[src/rtl/rv32_alu_arbiter.sv]
// Two-requester arbiter in front of a single RV32 integer ALU, with a one-entry registered response slot.
// Define RV32_ALU_ARB_FIXED_PRIO_EN to make requester 0 always win contention instead of round-robin.
package rv32_alu_arbiter_pkg;
  typedef enum logic [3:0] {
    ALU_ADD, ALU_SUB, ALU_SLL, ALU_SLT, ALU_SLTU,
    ALU_XOR, ALU_SRL, ALU_SRA, ALU_OR,  ALU_AND
  } int_alu_op_t;

  localparam int unsigned OP_W = $bits(int_alu_op_t);
endpackage

// Purely combinational RV32 integer ALU.
module rv32_int_alu
  import rv32_alu_arbiter_pkg::*;
(
  input  logic [31:0] op1,
  input  logic [31:0] op2,
  input  int_alu_op_t opsel,
  output logic [31:0] result_c
);
  logic [4:0] shamt;
  assign shamt = op2[4:0];

  always_comb begin
    result_c = '0;
    case (opsel)
      ALU_ADD:  result_c = op1 + op2;
      ALU_SUB:  result_c = op1 - op2;
      ALU_SLL:  result_c = op1 << shamt;
      ALU_SLT:  result_c = {31'b0, $signed(op1) < $signed(op2)};
      ALU_SLTU: result_c = {31'b0, op1 < op2};
      ALU_XOR:  result_c = op1 ^ op2;
      ALU_SRL:  result_c = op1 >> shamt;
      ALU_SRA:  result_c = 32'($signed(op1) >>> shamt);
      ALU_OR:   result_c = op1 | op2;
      ALU_AND:  result_c = op1 & op2;
      default:  result_c = '0;
    endcase
  end
endmodule

module rv32_alu_arbiter
  import rv32_alu_arbiter_pkg::*;
#(
  parameter int unsigned TAG_W = 4
) (
  input  logic                  clk,
  input  logic                  resetn,
  input  logic [1:0]            req_valid,
  output logic [1:0]            req_ready,
  input  logic [1:0][31:0]      req_op1,
  input  logic [1:0][31:0]      req_op2,
  input  logic [1:0][OP_W-1:0]  req_opsel,
  input  logic [1:0][TAG_W-1:0] req_tag,
  output logic                  rsp_valid,
  input  logic                  rsp_ready,
  output logic [31:0]           rsp_result,
  output logic                  rsp_id,
  output logic [TAG_W-1:0]      rsp_tag,
  output logic [31:0]           op_count
);
  typedef enum logic {S_EMPTY, S_FULL} state_t;

  state_t      state_q, state_d;
  logic [1:0]  grant_c;
  logic        gnt_idx_c;
  logic        can_accept_c;
  logic        accept_c;
  logic [31:0] alu_result_c;

`ifdef RV32_ALU_ARB_FIXED_PRIO_EN
  // Requester 0 wins every contention; no fairness state.
  always_comb begin
    grant_c = req_valid;
    if (req_valid == 2'b11) grant_c = 2'b01;
  end
`else
  logic last_q;

  // Under contention, the requester not granted most recently wins.
  always_comb begin
    grant_c = req_valid;
    if (req_valid == 2'b11) grant_c = last_q ? 2'b01 : 2'b10;
  end

  // Pointer only moves on an accepted grant, never on a stalled one.
  always_ff @(posedge clk or negedge resetn) begin
    if (!resetn)       last_q <= 1'b1;
    else if (accept_c) last_q <= gnt_idx_c;
  end
`endif

  assign gnt_idx_c    = grant_c[1];
  assign rsp_valid    = (state_q == S_FULL);
  assign can_accept_c = (state_q == S_EMPTY) || (rsp_valid && rsp_ready);
  assign req_ready    = grant_c & {2{can_accept_c && resetn}};
  assign accept_c     = |req_ready;

  rv32_int_alu u_alu (
    .op1      (req_op1[gnt_idx_c]),
    .op2      (req_op2[gnt_idx_c]),
    .opsel    (int_alu_op_t'(req_opsel[gnt_idx_c])),
    .result_c (alu_result_c)
  );

  // Response slot: an accept always refills; a drain without accept empties.
  always_comb begin
    state_d = state_q;
    if (accept_c)                           state_d = S_FULL;
    else if (state_q == S_FULL && rsp_ready) state_d = S_EMPTY;
  end

  always_ff @(posedge clk or negedge resetn) begin
    if (!resetn) begin
      state_q    <= S_EMPTY;
      rsp_result <= '0;
      rsp_id     <= 1'b0;
      rsp_tag    <= '0;
      op_count   <= '0;
    end else begin
      state_q <= state_d;
      if (accept_c) begin
        rsp_result <= alu_result_c;
        rsp_id     <= gnt_idx_c;
        rsp_tag    <= req_tag[gnt_idx_c];
        op_count   <= op_count + 32'd1;
      end
    end
  end
endmodule

[config.mk]
export PLATFORM = ihp-sg13g2
export DESIGN_NAME = rv32_alu_arbiter
export DESIGN_NICKNAME = d
export VERILOG_FILES = /design/src/rtl/rv32_alu_arbiter.sv
export SDC_FILE = /design/constraint.sdc
export NUM_CORES = 1
export LEC_CHECK = 0
export BUFFER_PORTS_ARGS = -buffer_cell sg13g2_buf_2
export CELL_PAD_IN_SITES_DETAIL_PLACEMENT = 0
export CELL_PAD_IN_SITES_GLOBAL_PLACEMENT = 2
export CORE_UTILIZATION = 36
export DETAILED_ROUTE_END_ITERATION = 10
export HOLD_SLACK_MARGIN = 0.12
export PLACE_DENSITY = 0.94
export SETUP_SLACK_MARGIN = 0.02
export SKIP_LAST_GASP = 1
export SLEW_MARGIN = 25
export SYNTH_ARGS = -nofsm -noshare
export SYNTH_HDL_FRONTEND = slang
export SYNTH_HIERARCHICAL = 1
export SYNTH_SLANG_ARGS = --single-unit
export TNS_END_PERCENT = 50
[constraint.sdc]
create_clock -name clk -period 4.1 [get_ports clk]
set_input_delay 0.41 -clock clk [delete_from_list [all_inputs] [get_ports clk]]
set_output_delay 0.41 -clock clk [all_outputs]
set_load 0.01 [all_outputs]
# Word level (Yosys, flattened, before mapping)
# Cells that the tools add are included.
[totals] reg_bits=71 in_bits=149 out_inout_bits=72 word_cells=49
[classes] add_sub_neg=3 order_cmp=3 n_eq_ne=10 shifts=3 muxes=13 bitwise_logic=5 reduce_logical=6
[op_table] op="$pmux 32 s10" n=1
[op_table] op="$mux 32" n=4
[op_table] op="$lt 32x32->1" n=2
[op_table] op="$add 32x1->32 const B" n=1
[op_table] op="$add 32x32->32" n=1
[op_table] op="$and 32x32->32" n=1
[op_table] op="$or 32x32->32" n=1
[op_table] op="$shl 32x5->32" n=1
[op_table] op="$shr 32x5->32" n=1
[op_table] op="$sshr 32x5->32" n=1
[op_table] op="$sub 32x32->32" n=1
[op_table] op="$xor 32x32->32" n=1
[op_table] op="$eq 4x3->1 const B" n=4
[op_table] op="$mux 4" n=4
[op_table] op="$eq 4x2->1 const B" n=2
[op_table] op="$eq 4x4->1 const B" n=2
[op_table] op="$eq 4x1->1 const B" n=1
[op_table] op="$logic_not 4->1" n=1
[op_table] op="$mux 2" n=2
[op_table] op="$and 2x2->2" n=1
[op_table] op="$eq 2x2->1 const B" n=1
[op_table] op="$logic_and 1x1->1" n=2
[op_table] op="$lt 1x2->1 const B" n=1
[op_table] op="$mux 1" n=2
[op_table] op="other kinds (4)" n=4

# Logic depth before layout (Yosys ltp)
# Gate-level depths: netlist of run 1.
[depth] word_depth=6 depth_mapped=26 ltp_nobuf=20

# By module
# Netlist of run 1, hierarchy kept.
[modules_own_cells] mod="rv32_int_alu" n_inst=1 cells_per_inst=1408 area_each_um2=13829.7 seq_area_each_um2=0.0
[modules_own_cells] mod="rv32_alu_arbiter" n_inst=1 cells_per_inst=315 area_each_um2=6898.2 seq_area_each_um2=3478.2

# Worst setup path before layout of run 1
# No wires, ideal clock.
[synth_path] kind="input port to flip-flop" from="in req_valid[0]" to="reg rsp_result[31]" setup_time_ps=122 arrival_ps=3208 required_ps=3978 setup_slack_ps=770 cell_stages=26 path_buffers=6 path_cell_list="nand2b_1 -> nand2_1 -> buf_1 -> mux2_1 -> buf_8 -> inv_2 -> buf_2 -> a21oi_1 -> a21oi_1 -> a21o_1 -> nand4_1 -> buf_4 -> a221oi_1 -> a221oi_1 -> buf_2 -> o21ai_1 -> and3_2 -> a221oi_1 -> nor4_2 -> nor3_2 -> a21oi_2 -> o21ai_1 -> buf_2 -> mux2_1 -> nand3_1 -> mux2_1"
[synth_via] elab_chain_len=6 word_cells_on_any_way=29 cone_classes="2 x add/sub; 10 x eq/ne; 3 x shift; 8 x mux; 4 x bitwise; 2 x reduce/logical"
[synth_lines] element="start, declared" line_no="49" source="input logic [1:0] req_valid,"
[synth_lines] element="$eq 2x2->1 (*)" line_no="83" source="if (req_valid == 2'b11) grant_c = last_q ? 2'b01 : 2'b10;"
[synth_lines] element="$mux 2 (*)" line_no="83"
[synth_lines] element="$mux 32 (not written as such), or another cell as far along (2 in a row)" line_no="100" source=".op1 (req_op1[gnt_idx_c]),"
[synth_lines] element="$sub 32x32->32, or another cell as far along" line_no="28" source="ALU_SUB: result_c = op1 - op2;"
[synth_lines] element="$pmux 32 s10 (*)" line_no="26" source="case (opsel)"
[synth_lines] element="named net alu_result_c[31]" line_no="69" source="logic [31:0] alu_result_c;"
[synth_lines] element="end signal, assigned" line_no="123" source="rsp_result <= alu_result_c;"
[synth_lines] element="end, declared" line_no="57" source="output logic [31:0] rsp_result,"
# Mark *: on every way through the listed nets, which the timed path passes. The rest lies on a longest branch. The select of a mux whose other input is x is not followed.
# A chain may end at the register's enable or synchronous reset.

# Worst setup path in the final report of run 1
[layout_path] from="reg last_q" to="reg rsp_result[31]"
[layout_via] elab_chain_len=6 word_cells_on_any_way=29 cone_classes="2 x add/sub; 9 x eq/ne; 3 x shift; 9 x mux; 4 x bitwise; 2 x reduce/logical"
[layout_lines] element="start, declared" line_no="78" source="logic last_q;"
[layout_lines] element="start signal, assigned" line_no="89" source="else if (accept_c) last_q <= gnt_idx_c;"
[layout_lines] element="$mux 2 (*) (2 in a row)" line_no="83"
[layout_lines] element="$mux 32 (not written as such), or another cell as far along (2 in a row)" line_no="100"
[layout_lines] element="$sub 32x32->32, or another cell as far along" line_no="28"
[layout_lines] element="$pmux 32 s10 (*)" line_no="26"
[layout_lines] element="named net alu_result_c[31]" line_no="69"
# Marks and branches as above.

==> results of run 1 <==
[cell type report]
class                   count  share of cell area
clock buffers              17             0.03174
inverters                  66             0.01560
repair buffers            426              0.1499
multi-input cells        1413              0.6533
flip-flops and latches     71              0.1473
clock inverters             9            0.002075
[worst reg2reg max path, stage delays in order, from the launching register on]
cell,delay [ns]
dfrbpq_1,0.20
nand2b_1,0.10
nand2_1,0.14
buf_2,0.17
buf_1,0.11
mux2_1,0.22
o21ai_1,0.13
a22oi_1,0.22
a21o_1,0.16
nand4_1,0.31
a221oi_1,0.29
a221oi_1,0.16
buf_8,0.12
o21ai_1,0.12
and3_2,0.20
a221oi_1,0.11
nor4_2,0.17
nor3_2,0.08
a21oi_2,0.09
o21ai_1,0.17
mux2_1,0.18
nand3_1,0.08
mux2_1,0.12
[synth_stat cells (all sizes together)]
library cell,n
xor2,41
nor4,20
a21o,37
nand4,20
a22oi,43
or2,17
nand3b,7
nor2b,29
mux2,204
dfrbpq,71
a21oi,164
or4,2
inv,66
buf,173
nor3,39
or3,5
nand2,144
and3,16
nor2,197
o21ai,180
and4,8
a221oi,48
and2,34
nand2b,49
xnor2,42
mux4,3
nand3,64
[worst max-delay path by stage]
stage | startpoint | to | slack (ns) | cells after the start
2_1_floorplan | req_valid[0] | rsp_result[31] | 0.77 | 26
3_3_place_gp | req_valid[0] | rsp_result[31] | 0.12 | 22
3_5_place_dp | req_valid[0] | rsp_result[30] | -0.02 | 22
4_1_cts | last_q | rsp_result[30] | 0.21 | 21
5_1_grt | last_q | rsp_result[30] | 0.001 | 26
6_report | last_q | rsp_result[31] | 0.34 | 22
[sequential cells by signal (all words and copies together) (netlist names)]
name and count:
op_count 32, rsp_result 32, rsp_tag 4, last_q 1, rsp_id 1, rsp_valid 1
[cell families (layout without fill, tap and decap cells)]
logic type,Yosys count,in the layout,share of synthesized area
buffers and inverters,239,518,0.08823
multiplexers,207,207,0.1841
AO/OA/AOI/OAI,472,472,0.2300
flip-flops,71,71,0.1678
AND/OR/NAND/NOR,651,651,0.2718
XOR/XNOR,83,83,0.05812
[stage by stage]
stage | worst slack, ns | total power (W) | setup TNS (ns) | instance area [um^2] | hold slack, ns
finish | 0.3384 | 0.004011 | 0 | 23610 | 0.2881
global route | 0.001462 | 0.004245 | 0 | 23610 | 0.2279
detailed placement | -0.02326 | 0.003098 | -0.04287 | 22740 | 0.2802
CTS | 0.2065 | 0.003994 | 0 | 23540 | 0.2729
global placement | 0.1214 | 0.003074 | 0 | 22740 | 0.2797
floorplan | 0.7699 | 0.002513 | 0 | 20730 | 0.2811
[per-layer routing]
| layer | track usage | vias to the layer above | share of wire |
|---|---|---|---|
| Metal1 | - | 6650 | - |
| Metal2 | 0.2487 | 6310 | 0.47 |
| Metal3 | 0.1854 | 518 | 0.48 |
| Metal4 | 0.005157 | 12 | 0.055 |
| Metal5 | 0.0004516 | - | 0.0022 |
[timing repair]
| action | 4_1_cts | 5_1_grt |
|---|---|---|
| endpoints found under the setup margin | 0 | 7 |
| gates resized for setup | 0 | 1 |
| endpoints found under the hold margin | 0 | 0 |
| setup buffers | 0 | 6 |
[report_power, final]
part           switching [W]  internal, W
Sequential         0.0000753      0.00116
Combinational        0.00109     0.000810
Clock               0.000288     0.000591
==> results.ini, run 1 <==
[floorplan]
die_w_um=275.0
dieArea_um2=75600
io_pins=221
fp.coreArea_um2=57040
start_util=0.3634
nWellTaps=0
rows=63
die_y_um=275.0

[worst_hold_path]
min_to=op_count[23]
holdPathStages=1
hp-start=op_count[23]
hp-class=reg -> reg

[cells_and_area]
postLayoutCoreUtil=0.4138
antennaDiodeCount=0
fillCellCount=3777
multi_input_area_um2=15420
regArea_um2=3478
layout_common_cells=buf_2 (228), mux2_1 (204), nor2_1 (197), buf_1 (196), o21ai_1 (180)
layout_commonest_cell=buf_2
stdcell_count=2002
area_growth_syn_to_layout_pct=13.87
drive_above_1_share=0.1359
final_nets=2144

[sta]
setup_viol=0
final.period_utilization=0.9175
slew_headroom=0.7622
clock_skew_ns=0.01961
rsz0062_at_grt=true
slew_violations=0
worstMarginPinSlew_ns=0.5963
clock.fmax_ghz=0.2658
drv_fanout=1
hold_violations=0
period_minus_slack_ns=3.762

[critical_path]
arrival_ns=3.95
crit_family=compound AO/OA/AOI/OAI gates
regToRegStartpoint=last_q
r2r-end=rsp_result[31]
critPathBufInv=3
rr_worst_depth=22
cp.required_ns=4.29
r2r_setup_slack_ns=0.34
crit_type=reg -> reg
slowest_delay_ns=0.31
slowest_stage=nand4_1
crit_chain=nand2b_1 -> nand2_1 -> buf_2 -> buf_1 -> mux2_1 -> o21ai_1 -> a22oi_1 -> a21o_1 -> nand4_1 -> a221oi_1 -> a221oi_1 -> buf_8 -> o21ai_1 -> and3_2 -> a221oi_1 -> nor4_2 -> nor3_2 -> a21oi_2 -> o21ai_1 -> mux2_1 -> nand3_1 -> mux2_1
critPathMaxFanout=8
cp-start-kind=flop
critPathCaptureType=flop

[synth]
syn_area_per_cell_um2=12.03
synth-seq-cells=71
ys_warn_count=4
yosysSeqAreaShare=0.1678
synthesis.nets=1872
synth_top_cell_area_share=0.1786
yosysUniqueCellTypes=40
ys_top_cells_by_area=mux2_1 (18%), dfrbpq_1 (17%), o21ai_1 (7.9%)
yosysTopAreaCell=mux2_1
synth_area_um2=20730
syn_inst=1723

[global_route]
antenna_found_initial=0
grt_max_degree=17
grt_usage=0.1084
first_global_vias=13340
grt_pass1_wl_um=95870
grt_overflow=0

[clocking]
clkSlewWorstSetupHoldPaths_ns=0.03
htree_num_levels=4
cts.sinks=71
hold_buffers=0
clock_latency_ns=0.31
cts.path.max_buffers=2
cts_tree=done
cts_root_buffer=buf_8
cts_buffers=17

[drt]
ant_nets=0
route.detailed.drc=0
via_per_inst=6.738
dr_total_vias=13490
wl_metal2_um=30060
drt_first_pass_iters=7
wl_metal4_um=3553
wl_um=64480
wl_per_cell_um=32.21
drt_iter0_drc=1051
wl_metal3_um=30720

[power_and_ir_drop]
ir_drop_uv=1924
p_leak_nw=2182
p_per_area_nw_per_um2=169.9

[placement]
dp.cells=1970
dp_hpwl_um=54320
port_buffers=220
globalplace.congestion=0.5846

[run_status]
violations=fanout limit
outcome=complete, but fails checks

[run]
max-cap-violations=0

Note: power is estimated with default switching activity, not from simulation.
==> inputs of run 2 (changes only) <==
--- a/config.mk
+++ b/config.mk
@@ -17,6 +17,5 @@
 export SLEW_MARGIN = 25
 export SYNTH_ARGS = -nofsm -noshare
 export SYNTH_HDL_FRONTEND = slang
-export SYNTH_HIERARCHICAL = 1
 export SYNTH_SLANG_ARGS = --single-unit
 export TNS_END_PERCENT = 50
==> results.ini, run 2 <==
[run_status]
outcome=complete, but fails checks  ; unchanged
violations=fanout limit  ; unchanged

[worst_hold_path]
hp-class=reg -> reg  ; unchanged

[clocking]
clkSlewWorstSetupHoldPaths_ns=0.03  ; about the same
cts.path.max_buffers=2  ; unchanged
hold_buffers=0  ; unchanged
cts_tree=done  ; unchanged
cts.sinks=71  ; unchanged
cts_resized=0  ; unchanged
cts_buffers=17  ; unchanged
cts_root_buffer=buf_8  ; unchanged
htree_num_levels=4  ; unchanged
postCtsSetupRepairBufs=0  ; unchanged
clock_latency_ns=0.31  ; about the same

[cells_and_area]
fillCellCount=4165  ; was 3777
layout_commonest_cell=a21oi_1  ; was buf_2
final_nets=2299  ; was 2144
area_growth_syn_to_layout_pct=9.287  ; was 13.87%
biggestRegsByFlops=op_count: 32 flops, rsp_result: 32 flops, rsp_tag: 4 flops  ; unchanged
layout_common_cells=a21oi_1 (242), buf_2 (235), nand2_1 (205), o21ai_1 (193), buf_1 (182)  ; was buf_2 (228), mux2_1 (204), nor2_1 (197), buf_1 (196), o21ai_1 (180)
antennaDiodeCount=0  ; unchanged
postLayoutCoreUtil=0.4012  ; was 0.4138
drive_above_1_share=0.1275  ; was 0.1359

[floorplan]
fp.coreArea_um2=61210  ; was 57040 um^2
die_y_um=284.8  ; was 275.0 um
die_w_um=284.8  ; was 275.0 um
nWellTaps=0  ; unchanged
dieArea_um2=81120  ; was 75600 um^2
start_util=0.3671  ; was 0.3634
io_pins=221  ; unchanged
rows=65  ; was 63

[synth]
synth-seq-cells=71  ; unchanged
ys_warn_count=1  ; was 4
synth_comb_area_leader=simple AND/OR/NAND/NOR gates  ; unchanged
synthesis.nets=2115  ; was 1872
yosys.area_share.simple=0.2817  ; was 0.2718
synth_common_cells=a21oi_1 (242), nand2_1 (205), o21ai_1 (193)  ; was mux2_1 (204), nor2_1 (197), o21ai_1 (180)
ys.flop_type=dfrbpq_1  ; unchanged
syn_inst=1966  ; was 1723
synthMuxAreaShare=0.1027  ; was 0.1841
syn_area_per_cell_um2=11.43  ; was 12.03 um^2
synth_top_cell_area_share=0.1548  ; was 0.1786
synth_xor_area_frac=0.06719  ; was 0.05812
ys_top_cells_by_area=dfrbpq_1 (15%), a21oi_1 (9.8%), mux2_1 (8.2%)  ; was mux2_1 (18%), dfrbpq_1 (17%), o21ai_1 (7.9%)
yosysSeqAreaShare=0.1548  ; was 0.1678
yosysUniqueCellTypes=35  ; was 40
synth_area_um2=22470  ; was 20730 um^2
synth-compound-area-share=0.2786  ; was 0.2300
synthMostInstantiatedCell=a21oi_1  ; was mux2_1
yosysTopAreaCell=dfrbpq_1  ; was mux2_1

[drt]
via_per_inst=7.099  ; was 6.738
route.detailed.drc=0  ; unchanged
drt_iter0_drc=1452  ; was 1051
dr_total_vias=15310  ; was 13490
wl_per_cell_um=34.82  ; was 32.21 um
ant_nets=0  ; unchanged
wl_um=75100  ; was 64480 um
drt_first_pass_iters=5  ; was 7

[power_and_ir_drop]
p_comb_frac=0.508  ; was 0.473
ir_drop_uv=6183  ; was 1924 uV
p_sw_w=0.001681  ; was 0.001451 W
switching_share=0.3940  ; was 0.3618
p_leak_nw=2366  ; was 2182 nW
clkPwrFrac=0.203  ; was 0.220
seq_power_share=0.289  ; was 0.307
p_int_w=0.002582  ; was 0.002558 W
p_per_area_nw_per_um2=173.7  ; was 169.9 nW/um^2

[global_route]
first_global_vias=14860  ; was 13340
grt_max_degree=17  ; unchanged
antenna_found_initial=0  ; unchanged
grt_overflow=0  ; unchanged
grt_pass1_wl_um=109500  ; was 95870 um
grt_usage=0.1178  ; was 0.1084

[critical_path]
critPathMaxFanout=8  ; unchanged
slowest_delay_ns=0.29  ; was 0.31 ns
slowest_stage=nor2_1  ; was nand4_1
cp_common_cell=buf_1
cp.required_ns=4.28  ; was 4.29 ns
crit_chain=buf_2 -> inv_1 -> nor2_1 -> buf_1 -> buf_1 -> buf_1 -> buf_1 -> and2_1 -> a21o_1 -> buf_1 -> buf_1 -> mux2_1 -> nand2_1 -> a21oi_1 -> nor3_1 -> a21oi_1 -> nor4_1 -> o21ai_1 -> a221oi_1 -> a21o_1 -> a21oi_1  ; was nand2b_1 -> nand2_1 -> buf_2 -> buf_1 -> mux2_1 -> o21ai_1 -> a22oi_1 -> a21o_1 -> nand4_1 -> a221oi_1 -> a221oi_1 -> buf_8 -> o21ai_1 -> and3_2 -> a221oi_1 -> nor4_2 -> nor3_2 -> a21oi_2 -> o21ai_1 -> mux2_1 -> nand3_1 -> mux2_1
crit_type=in -> reg  ; was reg -> reg
cp-start-kind=input port  ; was flop
critPathCaptureType=flop  ; unchanged
arrival_ns=3.54  ; was 3.95 ns

[run]
max-cap-violations=0  ; unchanged

[sta]
hold_violations=0  ; unchanged
whs_ns=0.2889  ; was 0.2881 ns
worstMarginPinSlew_ns=0.6159  ; was 0.5963 ns
rsz0062_at_grt=false  ; was true
drv_fanout=1  ; unchanged
final.period_utilization=0.8210  ; was 0.9175
clock.fmax_ghz=0.2971  ; was 0.2658 GHz
slew_headroom=0.7544  ; was 0.7622
clock_skew_ns=0.02110  ; was 0.01961 ns
slew_violations=0  ; unchanged
tns_ns=0  ; unchanged
period_minus_slack_ns=3.366  ; was 3.762 ns
setup_viol=0  ; unchanged

[placement]
port_buffers=220  ; unchanged
globalplace.congestion=0.6258  ; was 0.5846
dp_hpwl_um=64200  ; was 54320 um

run 2: cell type report:
type / instances / area [um^2] / area share
multi-input combinational: 1573 / 16410 / 0.6682
timing repair buffer: 420 / 3505 / 0.1428
sequential: 71 / 3478 / 0.1417
clock buffer: 17 / 749.3 / 0.03052
inverter: 67 / 364.7 / 0.01485
clock inverter: 9 / 48.99 / 0.001995
run 2: power groups by stage:
stage	logic [W]	clock network (W)	registers [W]
global route	0.00234	0.000916	0.00125
global placement	0.00209	0	0.00124
floorplan	0.00142	0	0.00126
finish	0.00217	0.000867	0.00123
CTS	0.00212	0.000876	0.00123
detailed placement	0.00211	0	0.00124
run 2: final timing paths:
| path | from | to | slack, ns | cells past startpoint |
|---|---|---|---|---|
| min in group asynchronous | resetn | op_count[0] | 0.51 | 2 |
| max in group asynchronous | resetn | rsp_tag[2] | 2.61 | 6 |
| worst min register to register | op_count[31] | op_count[31] | 0.29 | 1 |
| worst max-delay path | req_valid[1] | rsp_result[24] | 0.73 | 21 |
| worst max register to register | last_q | rsp_result[24] | 0.78 | 20 |
| worst min-delay path | op_count[31] | op_count[31] | 0.29 | 1 |
run 2: worst max-delay path, delay by kind of cell:
| family | cells | cell delay (ns) |
|---|---|---|
| compound gates | 7 | 0.73 |
| simple gates | 5 | 0.75 |
| buf+inv | 8 | 1.43 |
| mux | 1 | 0.23 |
run 2: logic make-up after synthesis:
family / after synthesis
AO/OA/AOI/OAI: 615
XOR/XNOR: 104
buffers and inverters: 322
flip-flops: 71
multiplexers: 114
AND/OR/NAND/NOR: 740
run 2: layer usage:
metal   track usage  wire length [um]
Metal5            0               134
Metal3       0.1955             35080
Metal2       0.2767             34250
Metal4     0.007194              5639
run 2: metrics by stage:
stage	worst slack, ns	cell area (um^2)	std cells	power (W)
floorplan	1.037	22470	1966	0.002677
global placement	0.5665	23760	2131	0.003330
detailed placement	0.4922	23760	2131	0.003349
CTS	0.8265	24550	2157	0.004226
global route	0.5252	24550	2157	0.004498
finish	0.7339	24550	2157	0.004265
==> inputs of run 3 (changes only) <==
==> constraint.sdc (replaced) <==
create_clock -name clk -period 3.1 [get_ports clk]
set_input_delay 0.31 -clock clk [delete_from_list [all_inputs] [get_ports clk]]
set_output_delay 0.31 -clock clk [all_outputs]
set_load 0.01 [all_outputs]
==> results.ini, run 3 (synthesis gave the netlist of run 2 again) <==
[cells_and_area]
biggestRegsByFlops=op_count: 32 flops, rsp_result: 32 flops, rsp_tag: 4 flops  ; unchanged
area_growth_syn_to_layout_pct=16.73  ; was 9.287%
layout_common_cells=buf_1 (270), buf_2 (265), a21oi_1 (241), nand2_1 (205), o21ai_1 (193)  ; was a21oi_1 (242), buf_2 (235), nand2_1 (205), o21ai_1 (193), buf_1 (182)
layout_commonest_cell=buf_1  ; was a21oi_1
antennaDiodeCount=0  ; unchanged
final_nets=2452  ; was 2299
stdcell_area_um2=26230  ; was 24550 um^2
drive_above_1_share=0.1481  ; was 0.1275

[sta]
final.period_utilization=0.9540
tns_ns=0  ; unchanged
clock_skew_ns=0.01508  ; was 0.02110 ns
rsz0062_at_grt=true  ; was false
slew_violations=0  ; unchanged
hold_violations=0  ; unchanged
clock.fmax_ghz=0.3381
period_minus_slack_ns=2.958
slew_headroom=0.8392  ; was 0.7544
whs_ns=0.2078  ; was 0.2889 ns
worstMarginPinSlew_ns=0.4031  ; was 0.6159 ns
drv_fanout=1  ; unchanged
setup_viol=0  ; unchanged

[power_and_ir_drop]
p_leak_nw=2295  ; was 2366 nW
p_per_area_nw_per_um2=223.6  ; was 173.7 nW/um^2
ir_drop_uv=4230  ; was 6183 uV

[drt]
drt_first_pass_iters=6  ; was 5
wl_metal2_um=34720  ; was 34250 um
wl_um=76350  ; was 75100 um
route.detailed.drc=0  ; unchanged
via_per_inst=6.896  ; was 7.099
wl_metal4_um=6106  ; was 5639 um
wl_per_cell_um=33.05  ; was 34.82 um
ant_nets=0  ; unchanged
drt_iter0_drc=1393  ; was 1452
wl_metal3_um=35380  ; was 35080 um
top_layer_used=Metal5  ; unchanged
dr_total_vias=15930  ; was 15310

[floorplan]
die_w_um=284.8  ; unchanged
nWellTaps=0  ; unchanged
fp.coreArea_um2=61210  ; unchanged
io_pins=221  ; unchanged
start_util=0.3671  ; unchanged
dieArea_um2=81120  ; unchanged
die_y_um=284.8  ; unchanged
rows=65  ; unchanged

[global_route]
grt_max_degree=17  ; unchanged
grt_pass1_wl_um=111900  ; was 109500 um
grt_usage=0.1202  ; was 0.1178
first_global_vias=15270  ; was 14860
antenna_found_initial=0  ; unchanged
grt_overflow=0  ; unchanged

[critical_path]
rr_worst_depth=19  ; was 20
crit_type=reg -> reg  ; was in -> reg
crit_chain=nand2b_1 -> buf_8 -> buf_8 -> buf_4 -> nand3_1 -> and2_1 -> a221oi_1 -> and4_1 -> a221oi_1 -> buf_2 -> nor3_1 -> nor2_1 -> and2_1 -> o21ai_1 -> a22oi_1 -> buf_1 -> nor3_1 -> nor4_1 -> a21o_1  ; was buf_2 -> inv_1 -> nor2_1 -> buf_1 -> buf_1 -> buf_1 -> buf_1 -> and2_1 -> a21o_1 -> buf_1 -> buf_1 -> mux2_1 -> nand2_1 -> a21oi_1 -> nor3_1 -> a21oi_1 -> nor4_1 -> o21ai_1 -> a221oi_1 -> a21o_1 -> a21oi_1
slowest_delay_ns=0.24  ; was 0.29 ns
cp-start-kind=flop  ; was input port
slowest_stage=a221oi_1  ; was nor2_1
critPathCaptureType=flop  ; unchanged
arrival_ns=3.14  ; was 3.54 ns
critPathMaxFanout=8  ; unchanged
cp.required_ns=3.28  ; was 4.28 ns

[clocking]
cts_root_buffer=buf_8  ; unchanged
hold_buffers=0  ; unchanged
clkSlewWorstSetupHoldPaths_ns=0.03  ; about the same
clock_latency_ns=0.30  ; was 0.31 ns
postCtsSetupRepairBufs=0  ; unchanged
cts_tree=done  ; unchanged
cts.path.max_buffers=2  ; unchanged
cts_buffers=17  ; unchanged
cts.sinks=71  ; unchanged
htree_num_levels=4  ; unchanged

[placement]
port_buffers=220  ; unchanged
dp_hpwl_um=65680  ; was 64200 um
placed_area_um2=25420  ; was 23760 um^2
globalplace.congestion=0.6051  ; was 0.6258

[worst_hold_path]
holdPathStages=3  ; was 1
hp-class=in -> reg  ; was reg -> reg

[run_status]
outcome=complete, but fails checks  ; unchanged
violations=fanout limit  ; unchanged

[run]
max-cap-violations=0  ; unchanged

==> run 3: cell types whose count changed in the layout (fill, tap and decap cells not counted) <==
cell / change
buf_8: +27
buf_2: +30
a21oi_2: +1
nor2_1: -1
nor2_2: +1
buf_1: +88
a21oi_1: -1
buf_4: +8
==> run 3: routing by layer <==
metal / up-vias / track usage
Metal5: - / 0
Metal4: 27 / 0.008305
Metal3: 857 / 0.1974
Metal2: 7460 / 0.2839
Metal1: 7585 / -
==> run 3: area by class of cell <==
class,count,area (um^2)
multi-input cells,1573,16420
clock buffers,17,749.3
repair buffers,573,5169
fillers,4046,34980
inverters,67,364.7
clock inverters,9,48.99
flip-flops and latches,71,3478
==> run 3: final timing paths <==
kind,startpoint,to,slack [ns]
setup / recovery,last_q,rsp_result[31],0.14
min in group asynchronous,resetn,op_count[7],0.24
hold / removal,req_tag[4],rsp_tag[0],0.21
hold reg to reg,op_count[31],op_count[31],0.28
setup reg to reg,last_q,rsp_result[31],0.14
max in group asynchronous,resetn,op_count[21],1.83
==> run 3: metrics by stage <==
| stage | worst slack, ns | utilization | cells | total power, W |
|---|---|---|---|---|
| finish | 0.1425 | 0.4285 | 2310 | 0.005866 |
| detailed placement | -0.007432 | 0.4153 | 2284 | 0.004640 |
| floorplan | 0.1365 | - | 1966 | 0.003540 |
| CTS | 0.2404 | 0.4283 | 2310 | 0.005812 |
| global placement | 0.03863 | 0.4153 | 2284 | 0.004601 |
| global route | -0.02351 | 0.4285 | 2310 | 0.006175 |
==> run 3: what timing repair did <==
item	in CTS	in global routing
endpoints found under the hold margin	0	0
setup endpoints to repair	0	2
gates resized for setup	0	2
==> run 3: worst max-delay path, delay by kind of cell (launching register included) <==
family / cells / cell delay, ns
compound gates: 5 / 0.87
buf+inv: 5 / 0.54
flops: 1 / 0.22
simple gates: 9 / 1.20
==> run 3: where the power goes <==
group	internal (W)	switching, W	total (W)
combinational	0.00126	0.00182	0.00308
sequential	0.00154	0.0000948	0.00164
clock	0.000781	0.000366	0.00115
